File: config.mk
export PLATFORM = ihp-sg13g2
export DESIGN_NAME = riscv_idq
export DESIGN_NICKNAME = d
export VERILOG_FILES = /design/src/rtl/riscv_pkg.sv /design/src/rtl/riscv_cexpand.sv /design/src/rtl/riscv_idq.sv
export SDC_FILE = /design/constraint.sdc
export NUM_CORES = 1
export LEC_CHECK = 0
export ABC_AREA = 0
export ABC_CLOCK_PERIOD_IN_PS = 1120
export BUFFER_PORTS_ARGS = -buffer_cell sg13g2_buf_4
export CAP_MARGIN = 30
export CORE_MARGIN = 24
export CORE_UTILIZATION = 40
export DETAILED_ROUTE_END_ITERATION = 7
export SYNTH_ARGS = -nofsm -noshare
export SYNTH_HDL_FRONTEND = slang
export SYNTH_SLANG_ARGS = --single-unit
File: constraint.sdc
create_clock -name clock -period 1.12 [get_ports clock]
set_clock_uncertainty 0.05 [all_clocks]
set_input_delay 0.168 -clock clock [delete_from_list [all_inputs] [get_ports clock]]
set_output_delay 0.168 -clock clock [all_outputs]
set_load 0.005 [all_outputs]
File: src/rtl/riscv_pkg.sv
// Shared RISC-V types: opcodes, compressed field view, queue entry,
// and helpers that assemble 32-bit encodings and check RV32IM legality.
package riscv_pkg;

  typedef logic [31:0] instr_type;

  localparam logic [6:0] OPC_LUI      = 7'b0110111;
  localparam logic [6:0] OPC_AUIPC    = 7'b0010111;
  localparam logic [6:0] OPC_JAL      = 7'b1101111;
  localparam logic [6:0] OPC_JALR     = 7'b1100111;
  localparam logic [6:0] OPC_BRANCH   = 7'b1100011;
  localparam logic [6:0] OPC_LOAD     = 7'b0000011;
  localparam logic [6:0] OPC_STORE    = 7'b0100011;
  localparam logic [6:0] OPC_OP_IMM   = 7'b0010011;
  localparam logic [6:0] OPC_OP       = 7'b0110011;
  localparam logic [6:0] OPC_MISC_MEM = 7'b0001111;
  localparam logic [6:0] OPC_SYSTEM   = 7'b1110011;

  localparam instr_type INSTR_ECALL  = 32'h00000073;
  localparam instr_type INSTR_EBREAK = 32'h00100073;

  typedef struct packed {
    logic [2:0] funct3;
    logic       b12;
    logic [4:0] rd_rs1;
    logic [4:0] rs2;
    logic [1:0] op;
  } cinstr_type;

  typedef struct packed {
    logic [31:0] addr;
    instr_type   data;
    logic        rvc;
    logic        illegal;
  } idq_entry_t;

  function automatic instr_type enc_r(
    input logic [6:0] f7,
    input logic [4:0] rs2,
    input logic [4:0] rs1,
    input logic [2:0] f3,
    input logic [4:0] rd,
    input logic [6:0] opc
  );
    return {f7, rs2, rs1, f3, rd, opc};
  endfunction

  function automatic instr_type enc_i(
    input logic [11:0] imm,
    input logic [4:0]  rs1,
    input logic [2:0]  f3,
    input logic [4:0]  rd,
    input logic [6:0]  opc
  );
    return {imm, rs1, f3, rd, opc};
  endfunction

  function automatic instr_type enc_s(
    input logic [11:0] imm,
    input logic [4:0]  rs2,
    input logic [4:0]  rs1,
    input logic [2:0]  f3,
    input logic [6:0]  opc
  );
    return {imm[11:5], rs2, rs1, f3, imm[4:0], opc};
  endfunction

  function automatic instr_type enc_b(
    input logic [12:1] imm,
    input logic [4:0]  rs2,
    input logic [4:0]  rs1,
    input logic [2:0]  f3
  );
    return {imm[12], imm[10:5], rs2, rs1, f3,
            imm[4:1], imm[11], OPC_BRANCH};
  endfunction

  function automatic instr_type enc_u(
    input logic [19:0] imm,
    input logic [4:0]  rd,
    input logic [6:0]  opc
  );
    return {imm, rd, opc};
  endfunction

  function automatic instr_type enc_j(
    input logic [20:1] imm,
    input logic [4:0]  rd
  );
    return {imm[20], imm[10:1], imm[11], imm[19:12], rd, OPC_JAL};
  endfunction

  function automatic logic is_legal32(input instr_type i);
    logic ok;
    ok = 1'b0;
    case (i[6:0])
      OPC_LUI, OPC_AUIPC, OPC_JAL, OPC_JALR,
      OPC_BRANCH, OPC_LOAD, OPC_STORE,
      OPC_OP_IMM, OPC_MISC_MEM: ok = 1'b1;
      OPC_OP:
        ok = (i[31:25] == 7'h00) || (i[31:25] == 7'h20) ||
             (i[31:25] == 7'h01);
      OPC_SYSTEM:
        ok = (i == INSTR_ECALL) || (i == INSTR_EBREAK);
      default: ok = 1'b0;
    endcase
    return ok;
  endfunction

endpackage

File: src/rtl/riscv_cexpand.sv
// RV32C to RV32I expander, purely combinational, built under RISCV_IDQ_RVC_EN.
// Ports: i_cinstr (16b compressed word), o_instr (32b), o_illegal (reserved/unsupported).
module riscv_cexpand
  import riscv_pkg::*;
(
  input  logic [15:0] i_cinstr,
  output instr_type   o_instr,
  output logic        o_illegal
);

  cinstr_type  w_ci;
  logic [15:0] c;
  logic [4:0]  w_rdp;
  logic [4:0]  w_rs1p;
  logic [4:0]  w_rd;
  logic [4:0]  w_rs2;
  logic [4:0]  w_shamt;
  logic [11:0] w_imm6;
  logic [11:0] w_a4spn;
  logic [11:0] w_lw;
  logic [11:0] w_lwsp;
  logic [11:0] w_swsp;
  logic [11:0] w_a16sp;
  logic [19:0] w_lui;
  logic [20:1] w_jimm;
  logic [12:1] w_bimm;

  assign w_ci    = i_cinstr;
  assign c       = i_cinstr;
  assign w_rdp   = {2'b01, c[4:2]};
  assign w_rs1p  = {2'b01, c[9:7]};
  assign w_rd    = w_ci.rd_rs1;
  assign w_rs2   = w_ci.rs2;
  assign w_shamt = c[6:2];

  assign w_imm6  = {{6{c[12]}}, c[12], c[6:2]};
  assign w_a4spn = {2'b00, c[10:7], c[12:11], c[5], c[6], 2'b00};
  assign w_lw    = {5'b0, c[5], c[12:10], c[6], 2'b00};
  assign w_lwsp  = {4'b0, c[3:2], c[12], c[6:4], 2'b00};
  assign w_swsp  = {4'b0, c[8:7], c[12:9], 2'b00};
  assign w_a16sp = {{3{c[12]}}, c[4:3], c[5], c[2], c[6], 4'b0};
  assign w_lui   = {{14{c[12]}}, c[12], c[6:2]};
  assign w_jimm  = {{9{c[12]}}, c[12], c[8], c[10:9], c[6],
                    c[7], c[2], c[11], c[5:3]};
  assign w_bimm  = {{4{c[12]}}, c[12], c[6:5], c[2],
                    c[11:10], c[4:3]};

  always_comb begin
    o_instr   = '0;
    o_illegal = 1'b0;
    unique case ({w_ci.op, w_ci.funct3})
      5'b00_000: begin
        o_illegal = (w_a4spn == '0);
        o_instr   = enc_i(w_a4spn, 5'd2, 3'b000, w_rdp, OPC_OP_IMM);
      end
      5'b00_010:
        o_instr = enc_i(w_lw, w_rs1p, 3'b010, w_rdp, OPC_LOAD);
      5'b00_110:
        o_instr = enc_s(w_lw, w_rdp, w_rs1p, 3'b010, OPC_STORE);
      5'b01_000:
        o_instr = enc_i(w_imm6, w_rd, 3'b000, w_rd, OPC_OP_IMM);
      5'b01_001:
        o_instr = enc_j(w_jimm, 5'd1);
      5'b01_010:
        o_instr = enc_i(w_imm6, 5'd0, 3'b000, w_rd, OPC_OP_IMM);
      5'b01_011: begin
        if (w_rd == 5'd2) begin
          o_illegal = (w_a16sp == '0);
          o_instr   = enc_i(w_a16sp, 5'd2, 3'b000, 5'd2, OPC_OP_IMM);
        end else begin
          o_illegal = ({c[12], c[6:2]} == 6'd0);
          o_instr   = enc_u(w_lui, w_rd, OPC_LUI);
        end
      end
      5'b01_100: begin
        unique case (c[11:10])
          2'b00: begin
            o_illegal = c[12];
            o_instr   = enc_r(7'h00, w_shamt, w_rs1p, 3'b101,
                              w_rs1p, OPC_OP_IMM);
          end
          2'b01: begin
            o_illegal = c[12];
            o_instr   = enc_r(7'h20, w_shamt, w_rs1p, 3'b101,
                              w_rs1p, OPC_OP_IMM);
          end
          2'b10:
            o_instr = enc_i(w_imm6, w_rs1p, 3'b111, w_rs1p, OPC_OP_IMM);
          default: begin
            // c[12]=1 here is the RV64 SUBW/ADDW space
            o_illegal = c[12];
            unique case (c[6:5])
              2'b00: o_instr = enc_r(7'h20, w_rdp, w_rs1p, 3'b000,
                                     w_rs1p, OPC_OP);
              2'b01: o_instr = enc_r(7'h00, w_rdp, w_rs1p, 3'b100,
                                     w_rs1p, OPC_OP);
              2'b10: o_instr = enc_r(7'h00, w_rdp, w_rs1p, 3'b110,
                                     w_rs1p, OPC_OP);
              default: o_instr = enc_r(7'h00, w_rdp, w_rs1p, 3'b111,
                                       w_rs1p, OPC_OP);
            endcase
          end
        endcase
      end
      5'b01_101:
        o_instr = enc_j(w_jimm, 5'd0);
      5'b01_110:
        o_instr = enc_b(w_bimm, 5'd0, w_rs1p, 3'b000);
      5'b01_111:
        o_instr = enc_b(w_bimm, 5'd0, w_rs1p, 3'b001);
      5'b10_000: begin
        o_illegal = c[12];
        o_instr   = enc_r(7'h00, w_shamt, w_rd, 3'b001, w_rd, OPC_OP_IMM);
      end
      5'b10_010: begin
        o_illegal = (w_rd == 5'd0);
        o_instr   = enc_i(w_lwsp, 5'd2, 3'b010, w_rd, OPC_LOAD);
      end
      5'b10_100: begin
        if (!c[12]) begin
          if (w_rs2 == 5'd0) begin
            o_illegal = (w_rd == 5'd0);
            o_instr   = enc_i(12'd0, w_rd, 3'b000, 5'd0, OPC_JALR);
          end else begin
            o_instr = enc_r(7'h00, w_rs2, 5'd0, 3'b000, w_rd, OPC_OP);
          end
        end else if (w_rs2 == 5'd0) begin
          if (w_rd == 5'd0)
            o_instr = INSTR_EBREAK;
          else
            o_instr = enc_i(12'd0, w_rd, 3'b000, 5'd1, OPC_JALR);
        end else begin
          o_instr = enc_r(7'h00, w_rs2, w_rd, 3'b000, w_rd, OPC_OP);
        end
      end
      5'b10_110:
        o_instr = enc_s(w_swsp, w_rs2, 5'd2, 3'b010, OPC_STORE);
      default:
        o_illegal = 1'b1;
    endcase
  end

endmodule

File: src/rtl/riscv_idq.sv
// Instruction decode queue: fetch words in, expanded/flagged entries out, DEPTH deep.
// Ports: clock/reset(async high)/flush; ifu_* push side; idu_* head side + idu_count.
// Define RISCV_IDQ_RVC_EN to compile in RV32C expansion; otherwise RVC words are illegal.
module riscv_idq
  import riscv_pkg::*;
#(
  parameter int DEPTH = 4,
  parameter int CNT_W = $clog2(DEPTH) + 1
) (
  input  logic             clock,
  input  logic             reset,
  input  logic             flush,
  input  logic             ifu_vld,
  output logic             ifu_rdy,
  input  logic [31:0]      ifu_addr,
  input  logic [31:0]      ifu_data,
  output logic             idu_vld,
  input  logic             idu_rdy,
  output logic [31:0]      idu_addr,
  output instr_type        idu_data,
  output logic             idu_rvc,
  output logic             idu_illegal,
  output logic [CNT_W-1:0] idu_count
);

  localparam int PTR_W = $clog2(DEPTH);

  logic [PTR_W-1:0] r_wptr;
  logic [PTR_W-1:0] r_rptr;
  logic [CNT_W-1:0] r_count;
  idq_entry_t       r_mem [DEPTH];

  logic       w_push;
  logic       w_pop;
  logic       w_is_rvc;
  logic       w_rvc_ill;
  instr_type  w_rvc_data;
  idq_entry_t w_entry;
  idq_entry_t w_head;

  assign w_is_rvc = (ifu_data[1:0] != 2'b11);

`ifdef RISCV_IDQ_RVC_EN
  instr_type w_cx_instr;
  logic      w_cx_ill;

  riscv_cexpand u_cexpand (
    .i_cinstr  (ifu_data[15:0]),
    .o_instr   (w_cx_instr),
    .o_illegal (w_cx_ill)
  );

  assign w_rvc_ill  = w_cx_ill;
  assign w_rvc_data = w_cx_ill ? {16'h0, ifu_data[15:0]} : w_cx_instr;
`else
  assign w_rvc_ill  = 1'b1;
  assign w_rvc_data = {16'h0, ifu_data[15:0]};
`endif

  // a 32-bit word is stored raw whether legal or not
  always_comb begin
    w_entry.addr = ifu_addr;
    w_entry.rvc  = w_is_rvc;
    if (w_is_rvc) begin
      w_entry.data    = w_rvc_data;
      w_entry.illegal = w_rvc_ill;
    end else begin
      w_entry.data    = ifu_data;
      w_entry.illegal = !is_legal32(ifu_data);
    end
  end

  // ready depends only on registered occupancy
  assign ifu_rdy = (r_count < CNT_W'(DEPTH));
  assign idu_vld = (r_count != '0);
  assign w_push  = ifu_vld && ifu_rdy;
  assign w_pop   = idu_vld && idu_rdy;

  always_ff @(posedge clock or posedge reset) begin
    if (reset) begin
      r_wptr  <= '0;
      r_rptr  <= '0;
      r_count <= '0;
    end else if (flush) begin
      r_wptr  <= '0;
      r_rptr  <= '0;
      r_count <= '0;
    end else begin
      if (w_push)
        r_wptr <= r_wptr + PTR_W'(1);
      if (w_pop)
        r_rptr <= r_rptr + PTR_W'(1);
      unique case ({w_push, w_pop})
        2'b10:   r_count <= r_count + CNT_W'(1);
        2'b01:   r_count <= r_count - CNT_W'(1);
        default: r_count <= r_count;
      endcase
    end
  end

  always_ff @(posedge clock) begin
    if (w_push && !flush)
      r_mem[r_wptr] <= w_entry;
  end

  assign w_head      = r_mem[r_rptr];
  assign idu_addr    = w_head.addr;
  assign idu_data    = w_head.data;
  assign idu_rvc     = w_head.rvc;
  assign idu_illegal = w_head.illegal;
  assign idu_count   = r_count;

endmodule

* Yosys cells after proc, flatten, opt, wreduce, memory -nomap -nowiden
Memory sizes are Yosys's and may differ from the RTL's.
Index checks and enable logic that the tools add are counted.
** Storage, ports and cells
- Memories kept :: 1
- Output and inout bits :: 71
- Bits of input ports :: 69
- Word-level logic and storage cells :: 53
- Bits in writable memories :: 264
- Register bits after elaboration :: 7
** Memory list
- r_mem :: depth 4, width 66, read ports 1, clocked after Yosys merged registers in 0, wr ports 1, line riscv_idq.sv:31 : idq_entry_t r_mem [DEPTH];
** Operators by class
- Magnitude comparators :: 1
- Add/sub/neg operators :: 4
- Reductions and logical operators :: 14
- Equal/unequal tests :: 18
- Multiplexer cells :: 12
** Operator list (count)
- $eq A32 B21 Y1 const B :: 1
- $eq A32 B7 Y1 const B :: 1
- $mux W32 :: 1
- $eq A7 B6 Y1 const B :: 4
- $eq A7 B7 Y1 const B :: 4
- $eq A7 B5 Y1 const B :: 2
- $reduce_or A9 Y1 :: 1
- $mux W2 :: 4
- $eq A7 B1 Y1 const B :: 1
- $eq A7 B2 Y1 const B :: 1
- $eq A7 B4 Y1 const B :: 1
- $logic_not A7 Y1 :: 1
- $pmux W3 S2 :: 1
- $reduce_bool A3 Y1 :: 2
- $add A2 B1 Y2 const B :: 2
- $mux W1 :: 4
- $reduce_bool A2 Y1 :: 2
- $add A3 B1 Y3 const B :: 1
- $logic_and A1 B1 Y1 :: 3
- $logic_or A1 B1 Y1 :: 3
- $lt A3 B3 Y1 const B :: 1
- $mux W3 :: 1
- $pmux W1 S3 :: 1
- $sub A3 B1 Y3 const B :: 1
- 4 further kinds :: 5

* Logic depth before layout (Yosys ltp)
Gate-level depths: netlist (run 1).
- Word-level depth :: 7
- Mapped depth :: 7
- Mapped depth without buffers :: 5

* Worst setup path after synthesis (run 1)
Ideal clock, no wire load.
- Path type :: register to register
- Start point :: reg r_count[2], in the netlist idu_count[2]
- End point :: mem r_mem[0][7] (netlist bit)
- Path buffers :: 3
- Required time :: 0.948 ns
- Setup time :: 0.122 ns
- Data arrival time :: 1.034 ns
- Stages on the path, launching flop included :: 8
- Clock period less this slack :: 1.206 ns
- Setup slack :: -0.086 ns
- Cell sequence :: dfrbpq_1 > buf_16 > nand2b_2 > nor3_2 > nor2b_2 > buf_8 > buf_16 > mux2_1
** On the way
- Word-level cells in the longest chain between the ends :: 5
** RTL lines
- start, declared :: line riscv_idq.sv:30 : logic [CNT_W-1:0] r_count;
- start signal, assigned :: line riscv_idq.sv:94 : 2'b10: r_count <= r_count + CNT_W'(1);
- start signal, assigned :: line riscv_idq.sv:95 : 2'b01: r_count <= r_count - CNT_W'(1);
- start signal, assigned :: line riscv_idq.sv:96 : default: r_count <= r_count;
- $lt A3 B3 Y1 :: line riscv_idq.sv:74 : assign ifu_rdy = (r_count < CNT_W'(DEPTH));
- $logic_and A1 B1 Y1 :: line riscv_idq.sv:76 : assign w_push = ifu_vld && ifu_rdy;
- $logic_and A1 B1 Y1 :: line riscv_idq.sv:102 : if (w_push && !flush)
- $mux W1 :: line riscv_idq.sv:102
- $mux W1 (not written as such) :: line riscv_idq.sv:103 : r_mem[r_wptr] <= w_entry;
- end, declared :: line riscv_idq.sv:31
No other way between the ends.

* Final worst setup path (run 1)
- Start point :: reg r_rptr[0]
- End point :: out idu_data[27]
** On the way
- Word-level cells in the longest chain between the ends :: 1
** RTL lines
- start, declared :: line riscv_idq.sv:29 : logic [PTR_W-1:0] r_rptr;
- start signal, assigned :: line riscv_idq.sv:92 : r_rptr <= r_rptr + PTR_W'(1);
- $mem_v2 Z4 W66
- end, declared :: line riscv_idq.sv:20 : output instr_type idu_data,
No other way between the ends.

==> summary.txt, run 1 <==
Clock network
  – TritonCTS clock tree: built
  – Total CTS buffers: 43
  – Later-pin clock latency in the skew report: 0.31 ns
  – Root buffer cell: buf_8
  – Clk buf depth: 3
  – Num Clock Sinks: 271
  – CTS H-tree lvls: 3
  – Clk pin slew, worst setup/hold paths: 0.03 ns

Timing
  – Final count of pins violating max slew: 0
  – F_max: 764 MHz
  – Final Hold Viols: 0
  – # setup viols final: 222
  – Fin crit period: 1.31 ns
  – Setup slack after layout: -0.189 ns
  – Tcrit/Tclk final: 1.17
  – Relative slew slack: 0.899
  – Least-Margin Pin Slew: 0.253 ns
  – RSZ-0062 raised after global routing: yes
  – Max-fanout violation count: 0

Place
  – Total placed cells including tap cells: 1309
  – Pre-CTS WS: -0.195 ns
  – # port buffers: 139
  – Final HPWL DP: 30900 um
  – Routability cong.: 0.530

Worst setup path
  – Worst-path fanout max: 8
  – CP arrival: 1.09 ns
  – CP Launch Type: flop
  – CP Buf/Inv Count: 4
  – Critical path class: reg2out
  – CP Capture Type: output pin
  – CP top delay family: buffers and inverters
  – Required time worst endpoint: 0.90 ns
  – Crit path largest cell delay: 0.23 ns
  – Crit-path cells: buf_16 > buf_2 > buf_8 > mux4_1 > buf_4
  – Slowest cell on crit path: mux4_1

Job
  – Max-cap violations: 0

Worst hold path
  – Hold Path Class: in2reg

Finish
  – Nets: 1486
  – Area growth, synth to finish: 41.2%
  – Share of cells above drive strength 1: 0.240
  – Diodes inserted: 0
  – Final core occ: 0.573
  – Post-Layout Cell Count: 1422

Power
  – VDD IR max: 0.00894 V
  – Power Density: 941 nW/um^2
  – Leakage: 1820 nW
  – Pwr Total: 30.0 mW

Synth
  – Post-Syn Area per Cell: 27.1 sq um
  – Mapped Cells: 834
  – Sequential fraction of the synthesis area: 0.588
  – Synth cell types: 30
  – Number of synthesized register bits: 271
  – Netlist Area Pre-Place: 22600 sq um
  – Ys Warns: 1

Floorplan
  – Die ar.: 81600 sq um
  – Std-Cell Rows: 62
  – Core area: 55700 sq um
  – Starting Density: 0.406
  – Io pins: 140
  – N_taps: 0
  – Die X: 286 um
  – Die Span Y: 286 um

Global routing
  – Grt ovf: 0
  – Global-route wire length before repair: 63100 um
  – GR Util Metal3: 0.104
  – Metal4 global-route usage: 0.00105
  – GRT Total Usage: 0.0666
  – Largest net degree at the start of global routing: 9
  – GR Layer Usage Metal2: 0.168
  – Antenna violations before repair: 0
  – Vias in the first global route: 8583
  – GR peak layer: Metal2

Drt
  – Vias: 7719
  – DRT Pass-1 Iters: 4
  – Detailed router's first-iteration violation count: 276
  – Number of routed nets with antenna violations: 0
  – Vias per std cell: 5.43
  – Routed wire length: 41700 um
  – DR WL/cell: 29.3 um
  – Residual DRC: 0

Run status
  – Failing checks: negative setup slack
  – Status: finished, violations left
[cells in the mapped netlist]
master      n  area share
nand3_1     2     0.00080
buf_8       4      0.0042
o21ai_1    80       0.032
mux2_1    190        0.15
nor2b_2     2      0.0011
nand2_2     2     0.00096
nor3_2      2      0.0014
dfrbpq_1  271        0.59
or3_1       1     0.00056
xor2_1      2      0.0013
a22oi_1     2     0.00096
nor2b_1     5      0.0020
nand2b_2    3      0.0019
nand2b_1    3      0.0012
and3_1      1     0.00056
nor4_1      6      0.0029
a21o_1      1     0.00056
buf_1      23      0.0074
buf_4      10      0.0064
tiehi       1     0.00032
xnor2_1     2      0.0013
mux4_1     66        0.11
and2_1      3      0.0012
nor2_1      7      0.0022
nand4_1     2     0.00096
a21oi_1     9      0.0036
buf_16     17       0.034
inv_1       4     0.00096
buf_2      12      0.0048
nand2_1   101       0.032
[layer usage]
layer	vias to the layer above	routed length [um]
Metal2	3462	23900
Metal4	0	256
Metal3	28	17600
Metal1	4229	-
Metal5	-	0
[report_power, final]
part	total (mW)	internal, mW	switching (mW)
Clock	8.69	5.76	2.93
Combinational	4.19	2.87	1.32
Sequential	17.2	16.3	0.825
[logic make-up after synthesis]
kind of cell              count (synthesis)  synth area share
and+or+nand+nor                         140            0.0504
other                                     1          0.000321
AOI/OAI and AO/OA                        92            0.0373
DFF                                     271             0.588
xor gates and xnor gates                  4           0.00257
buffers and inverters                    70            0.0579
muxes                                   256             0.264
[sequential cells by signal, summed over array words and instances (netlist names)]
name,flops
r_wptr,2
r_mem,264
r_rptr,2
idu_count,3
[per-stage QoR]
| step | setup TNS (ns) | area (sq um) | hold slack (ns) |
|---|---|---|---|
| floorplan | -8.06 | 24500 | 0.212 |
| global placement | -11.59 | 27300 | 0.221 |
| detailed placement | -12.03 | 27300 | 0.225 |
| CTS | -25.85 | 31100 | 0.000319 |
| global route | -43.60 | 31900 | 0.00119 |
| finish | -16.98 | 31900 | 0.0320 |
[placed cells by master (no fill, tap or decap), types with 6 or more instances in the layout]
cell,n
tiehi,264
dlygate4sd3_1,35
mux2_1,190
nor4_1,6
buf_16,90
nand2_1,85
dfrbpq_1,268
o21ai_1,80
buf_4,146
buf_8,58
buf_2,17
nor2_1,7
buf_1,44
nand2_2,18
mux4_1,66
a21oi_1,9
[final cells by class]
class	instances	area, sq um
multi-input cells	492	8060
tie cells	264	1920
repair buffers	341	6590
flip-flops and latches	271	13300
fillers	2663	23800
clock buffers	49	2030
clock inverters	1	5.44
inverters	4	21.8
[repair_timing]
item / CTS / global route
setup buffers: 18 / 13
pin swaps: 9 / 21
hold endpoints to repair: 94 / 8
hold buffers: 30 / 5
setup endpoints to repair: 281 / 328
gates resized for setup: 87 / 64
[path summary, 6_finish.rpt]
kind                         startpoint           end  slack, ns  cells after the start
max                           r_rptr[0]  idu_data[27]      -0.19                      5
max in group asynchronous         reset  idu_count[2]       0.81                      2
max reg2reg                idu_count[2]  r_mem[3][49]      -0.09                      7
min                        ifu_addr[28]  r_mem[1][62]       0.03                      2
min reg2reg                r_mem[0][33]  r_mem[0][33]       0.23                      2
min in group asynchronous         reset     r_rptr[1]       0.19                      2
Power figures use the tool's default switching activity.
==> run 2: changes to the inputs <==
CORE_UTILIZATION = 53   (was 40)
PLACE_DENSITY = 0.79   (was unset)
==> summary.txt, run 2 (synthesis results as in run 1) <==
Finish
  – Fin area: 31500 sq um (-1.1%)
  – Largest register FFs: 264 (unchanged)
  – Share of cells above drive strength 1: 0.230 (-0.00947)
  – Commonest non-fill, non-tap cell in the layout: dfrbpq_1
  – Diodes inserted: 0 (unchanged)
  – Area growth, synth to finish: 39.6%
  – Final core occ: 0.763 (+0.190)
  – Commonest cells after routing, fill and taps aside: dfrbpq_1 (269), tiehi (264), mux2_1 (190)
  – Most flops, register: r_mem
  – Nets: 1475 (-0.74%)

Worst setup path
  – CP Capture Type: output pin
  – CP Launch Type: flop
  – Critical path class: reg2out
  – CP arrival: 1.09 ns (about the same)
  – Reg2Reg Launch Point: idu_count[2]
  – Critical path origin: r_rptr[0]
  – Required time worst endpoint: 0.90 ns (about the same)
  – Worst-path fanout max: 8 (unchanged)

Global routing
  – GRT Total Usage: 0.0829 (+0.0163)
  – Grt ovf: 0 (unchanged)
  – Largest net degree at the start of global routing: 9 (unchanged)
  – Vias in the first global route: 8792 (+2.4%)
  – Antenna violations before repair: 0 (unchanged)
  – Global-route wire length before repair: 63200 um (+0.21%)

Drt
  – Routed wire length: 43900 um (+5.3%)
  – Max layer used: Metal4
  – DR WL/cell: 31.1 um (+6.1%)
  – DRT Pass-1 Iters: 4 (unchanged)
  – Residual DRC: 0 (unchanged)
  – Number of routed nets with antenna violations: 0 (unchanged)
  – Vias per std cell: 5.77 (+6.3%)
  – Detailed router's first-iteration violation count: 410 (+49%)
  – Wire length on Metal3: 17700 um (+0.50%)
  – Vias: 8143 (+5.5%)
  – Wl on Metal2: 25300 um (+6.3%)
  – Metal4 routed WL: 887 um (+250%)

Job
  – Max-cap violations: 0 (unchanged)

Clock network
  – Clk buf depth: 3 (unchanged)
  – Root buffer cell: buf_8
  – Clk pin slew, worst setup/hold paths: 0.03 ns (about the same)
  – TritonCTS clock tree: built
  – Later-pin clock latency in the skew report: 0.30 ns (about the same)
  – CTS H-tree lvls: 3 (unchanged)
  – Num Clock Sinks: 271 (unchanged)
  – Total CTS buffers: 43 (unchanged)

Power
  – VDD IR max: 0.00906 V (+1.4%)
  – Sequential Power Share: 0.573 (+0.002)
  – Switching pwr: 5.11 mW (+0.82%)
  – Logic gate share of total power: 0.141 (+0.002)
  – Clock power frac: 0.287 (-0.002)
  – Power Density: 953 nW/um^2 (+1.2%)
  – Leakage: 956 nW (-47%)
  – Internal power: 24.9 mW (about the same)
  – Switching part of the total: 0.170 (+0.00125)
  – Pwr Total: 30.1 mW (about the same)

Timing
  – Setup slack after layout: -0.190 ns (-0.00188 ns)
  – Fin crit period: 1.31 ns (+0.00188 ns)
  – Least-Margin Pin Slew: 0.308 ns (+0.0551 ns)
  – Final Hold Viols: 0 (unchanged)
  – Max-fanout violation count: 0 (unchanged)
  – Relative slew slack: 0.877 (-0.0220)
  – Setup_tns: -11.88 ns (+5.11 ns)
  – Final count of pins violating max slew: 0 (unchanged)
  – RSZ-0062 raised after global routing: yes
  – Tcrit/Tclk final: 1.17 (+0.00168)
  – F_max: 763 MHz (-0.14%)
  – # setup viols final: 174 (-22%)

Floorplan
  – N_taps: 0 (unchanged)
  – Die X: 254 um (-11%)
  – Std-Cell Rows: 53 (-15%)
  – Starting Density: 0.546 (+0.141)
  – Die Span Y: 254 um (-11%)
  – Die ar.: 64700 sq um (-21%)
  – Io pins: 140 (unchanged)
  – Core area: 41400 sq um (-26%)

Place
  – Pre-CTS WS: -0.145 ns (+0.0504 ns)
  – # port buffers: 139 (unchanged)
  – Routability cong.: 0.527 (-0.55%)
  – Placed Area: 27400 sq um (about the same)
  – Final HPWL DP: 30300 um (-2.0%)

Run status
  – Status: finished, violations left
  – Failing checks: negative setup slack

Worst hold path
  – Hold Path Class: in2reg
  – HP Start: ifu_addr[17]
-- run 2: repair_timing --
action,CTS,global route
hold endpoints to repair,31,24
gates resized for setup,30,77
setup endpoints to repair,229,288
hold buffers,20,14
setup buffers,9,21
pin swaps,3,31
-- run 2: area by class of cell --
cell class                      count  area, sq um
Sequential cell                   271        13300
Fill cell                        1443         9810
Multi-Input combinational cell    492         8060
Timing Repair Buffer              330         6230
Clock buffer                       49         2030
Tie cell                          264         1920
Inverter                            4         21.8
Clock inverter                      1         5.44
-- run 2: metrics by stage --
step | std cells | hold slack (ns)
6_report | 1411 | 0.0272
5_1_grt | 1411 | 0.0000199
4_1_cts | 1377 | 0.000437
3_5_place_dp | 1298 | 0.226
3_3_place_gp | 1298 | 0.221
2_1_floorplan | 1097 | 0.212
-- run 2: path summary, 6_finish.rpt --
kind	endpoint	slack (ns)	cells past startpoint
setup / recovery	idu_data[24]	-0.19	4
hold / removal	r_mem[3][51]	0.03	2
setup reg to reg	r_mem[2][3]	-0.06	7
hold reg to reg	r_mem[1][27]	0.23	2
max in group asynchronous	r_wptr[0]	0.83	2
min in group asynchronous	r_wptr[1]	0.17	2
-- run 2: critical path, stage by stage, from the launching register on --
cell and delay (ns):
dfrbpq_2 0.22, buf_2 0.11, buf_16 0.09, mux4_1 0.27
buf_4 0.10
-- run 2: power by group through the flow --
stage / sequential (mW) / clock, mW / combinational (mW)
floorplan: 16.9 / 0 / 2.42
CTS: 17.2 / 8.69 / 4.04
global placement: 17.2 / 0 / 3.78
global route: 17.4 / 9.04 / 4.58
finish: 17.2 / 8.62 / 4.23
detailed placement: 17.3 / 0 / 3.85
-- run 2: routing by layer --
metal / up-vias / global-route usage
Metal5: - / 0
Metal2: 3792 / 0.210
Metal4: 0 / 0.000801
Metal1: 4207 / -
Metal3: 144 / 0.130
==> run 3: changes to the inputs <==
MAX_ROUTING_LAYER = Metal4   (was unset)
==> summary.txt, run 3 (synthesis results as in run 1) <==
Finish
  – Largest register FFs: 264 (unchanged)
  – Nets: 1476 (+0.068%)
  – Diodes inserted: 0 (unchanged)
  – Share of cells above drive strength 1: 0.230 (about the same)
  – Most flops, register: r_mem
  – Area growth, synth to finish: 39.8%
  – Fin area: 31600 sq um (+0.12%)
  – Final core occ: 0.764 (+0.000922)
  – Commonest non-fill, non-tap cell in the layout: dfrbpq_1
  – Commonest cells after routing, fill and taps aside: dfrbpq_1 (269), tiehi (264), mux2_1 (190)

Worst setup path
  – Reg-to-reg critical path endpoint: r_mem[2][3]
  – CP Launch Type: flop
  – Reg2reg setup slack: -0.05 ns (about the same)
  – Worst-path fanout max: 8 (unchanged)
  – Critical path class: reg2out
  – Required time worst endpoint: 0.90 ns (about the same)
  – CP arrival: 1.09 ns (about the same)
  – Reg2Reg Launch Point: idu_count[2]
  – CP Capture Type: output pin
  – R2R depth: 7 (unchanged)

Timing
  – RSZ-0062 raised after global routing: yes
  – F_max: 764 MHz (+0.15%)
  – Max-fanout violation count: 0 (unchanged)
  – # setup viols final: 167 (-4.0%)
  – Relative slew slack: 0.860 (-0.0175)
  – Final count of pins violating max slew: 0 (unchanged)
  – Hold_ws: 0.0280 ns (+0.000831 ns)
  – Setup slack after layout: -0.188 ns (+0.00201 ns)
  – Final Hold Viols: 0 (unchanged)
  – Tcrit/Tclk final: 1.17 (-0.00179)
  – Fin crit period: 1.31 ns (-0.00201 ns)
  – Setup_tns: -11.32 ns (+0.559 ns)
  – Least-Margin Pin Slew: 0.351 ns (+0.0439 ns)

Floorplan
  – Io pins: 140 (unchanged)
  – Starting Density: 0.546 (unchanged)
  – N_taps: 0 (unchanged)
  – Die X: 254 um (unchanged)
  – Die ar.: 64700 sq um (unchanged)
  – Std-Cell Rows: 53 (unchanged)
  – Core area: 41400 sq um (unchanged)
  – Die Span Y: 254 um (unchanged)

Drt
  – Residual DRC: 0 (unchanged)
  – Detailed router's first-iteration violation count: 406 (-0.98%)
  – Vias: 8114 (-0.36%)
  – Routed wire length: 43500 um (-0.88%)
  – DRT Pass-1 Iters: 5 (+1)
  – Vias per std cell: 5.75 (-0.43%)
  – DR WL/cell: 30.8 um (-0.95%)
  – Number of routed nets with antenna violations: 0 (unchanged)

Clock network
  – Clk buf depth: 3 (unchanged)
  – Later-pin clock latency in the skew report: 0.30 ns (about the same)
  – Num Clock Sinks: 271 (unchanged)
  – Clk pin slew, worst setup/hold paths: 0.03 ns (about the same)
  – Root buffer cell: buf_8
  – CTS H-tree lvls: 3 (unchanged)
  – Total CTS buffers: 43 (unchanged)
  – TritonCTS clock tree: built

Global routing
  – Grt ovf: 0 (unchanged)
  – Vias in the first global route: 8870 (+0.89%)
  – Global-route wire length before repair: 63400 um (+0.25%)
  – GRT Total Usage: 0.115 (+0.0318)
  – Antenna violations before repair: 0 (unchanged)
  – Largest net degree at the start of global routing: 9 (unchanged)

Place
  – Placed Area: 27400 sq um (unchanged)
  – Routability cong.: 0.654 (+24%)
  – Pre-CTS WS: -0.145 ns (unchanged)
  – # port buffers: 139 (unchanged)
  – Final HPWL DP: 30300 um (unchanged)

Worst hold path
  – Worst hold path stage count: 2 (unchanged)
  – HP Start: ifu_addr[19]
  – Hold EP: r_mem[3][53]
  – Hold Path Class: in2reg

Run status
  – Status: finished, violations left
  – Failing checks: negative setup slack

Power
  – Power Density: 952 nW/um^2 (about the same)
  – VDD IR max: 0.00906 V (about the same)
  – Leakage: 954 nW (-0.25%)

Job
  – Max-cap violations: 0 (unchanged)
## run 3: through the flow
step | power [mW] | std cells
after floorplan | 19.3 | 1097
after global placement | 21.0 | 1298
after detailed placement | 21.1 | 1298
after CTS | 29.9 | 1377
after global routing | 31.0 | 1412
final | 30.1 | 1412
## run 3: layout make-up
cell class | count | area (sq um)
sequential | 271 | 13300
tie | 264 | 1920
timing repair buffer | 331 | 6270
fill | 1443 | 9780
clock buffer | 49 | 2030
multi-input combinational | 492 | 8060
inverter | 4 | 21.8
clock inverter | 1 | 5.44
## run 3: repair_timing
action	4_1_cts	5_1_grt
pin swaps	3	31
setup endpoints to repair	229	289
endpoints found under the hold margin	31	24
hold buffers	20	15
resized for setup	30	78
setup buffers	9	21
## run 3: worst max-delay path by stage
stage	startpoint	end	cells past startpoint
2_1_floorplan	idu_count[2]	r_mem[0][7]	7
3_3_place_gp	ifu_data[30]	r_mem[3][0]	7
3_5_place_dp	ifu_data[30]	r_mem[1][0]	7
4_1_cts	r_rptr[0]	idu_addr[31]	4
5_1_grt	r_rptr[0]	idu_addr[16]	4
6_report	r_rptr[0]	idu_data[24]	4
## run 3: power breakdown
| group | internal, mW | total [mW] | switching, mW |
|---|---|---|---|
| combinational | 2.85 | 4.22 | 1.37 |
| clock | 5.76 | 8.64 | 2.88 |
| sequential | 16.3 | 17.2 | 0.872 |
| total | 24.9 | 30.1 | 5.12 |
## run 3: routing by layer
| metal | GRT usage | vias to the layer above | wire, um |
|---|---|---|---|
| Metal5 | - | - | 0 |
| Metal4 | 0.000801 | 0 | 653 |
| Metal3 | 0.129 | 129 | 17700 |
| Metal2 | 0.210 | 3773 | 25200 |
| Metal1 | - | 4212 | - |
## run 3: worst max-delay path, stage by stage (launching register included)
cell	delay, ns
dfrbpq_2	0.22
buf_2	0.11
buf_16	0.09
mux4_1	0.27
buf_4	0.10
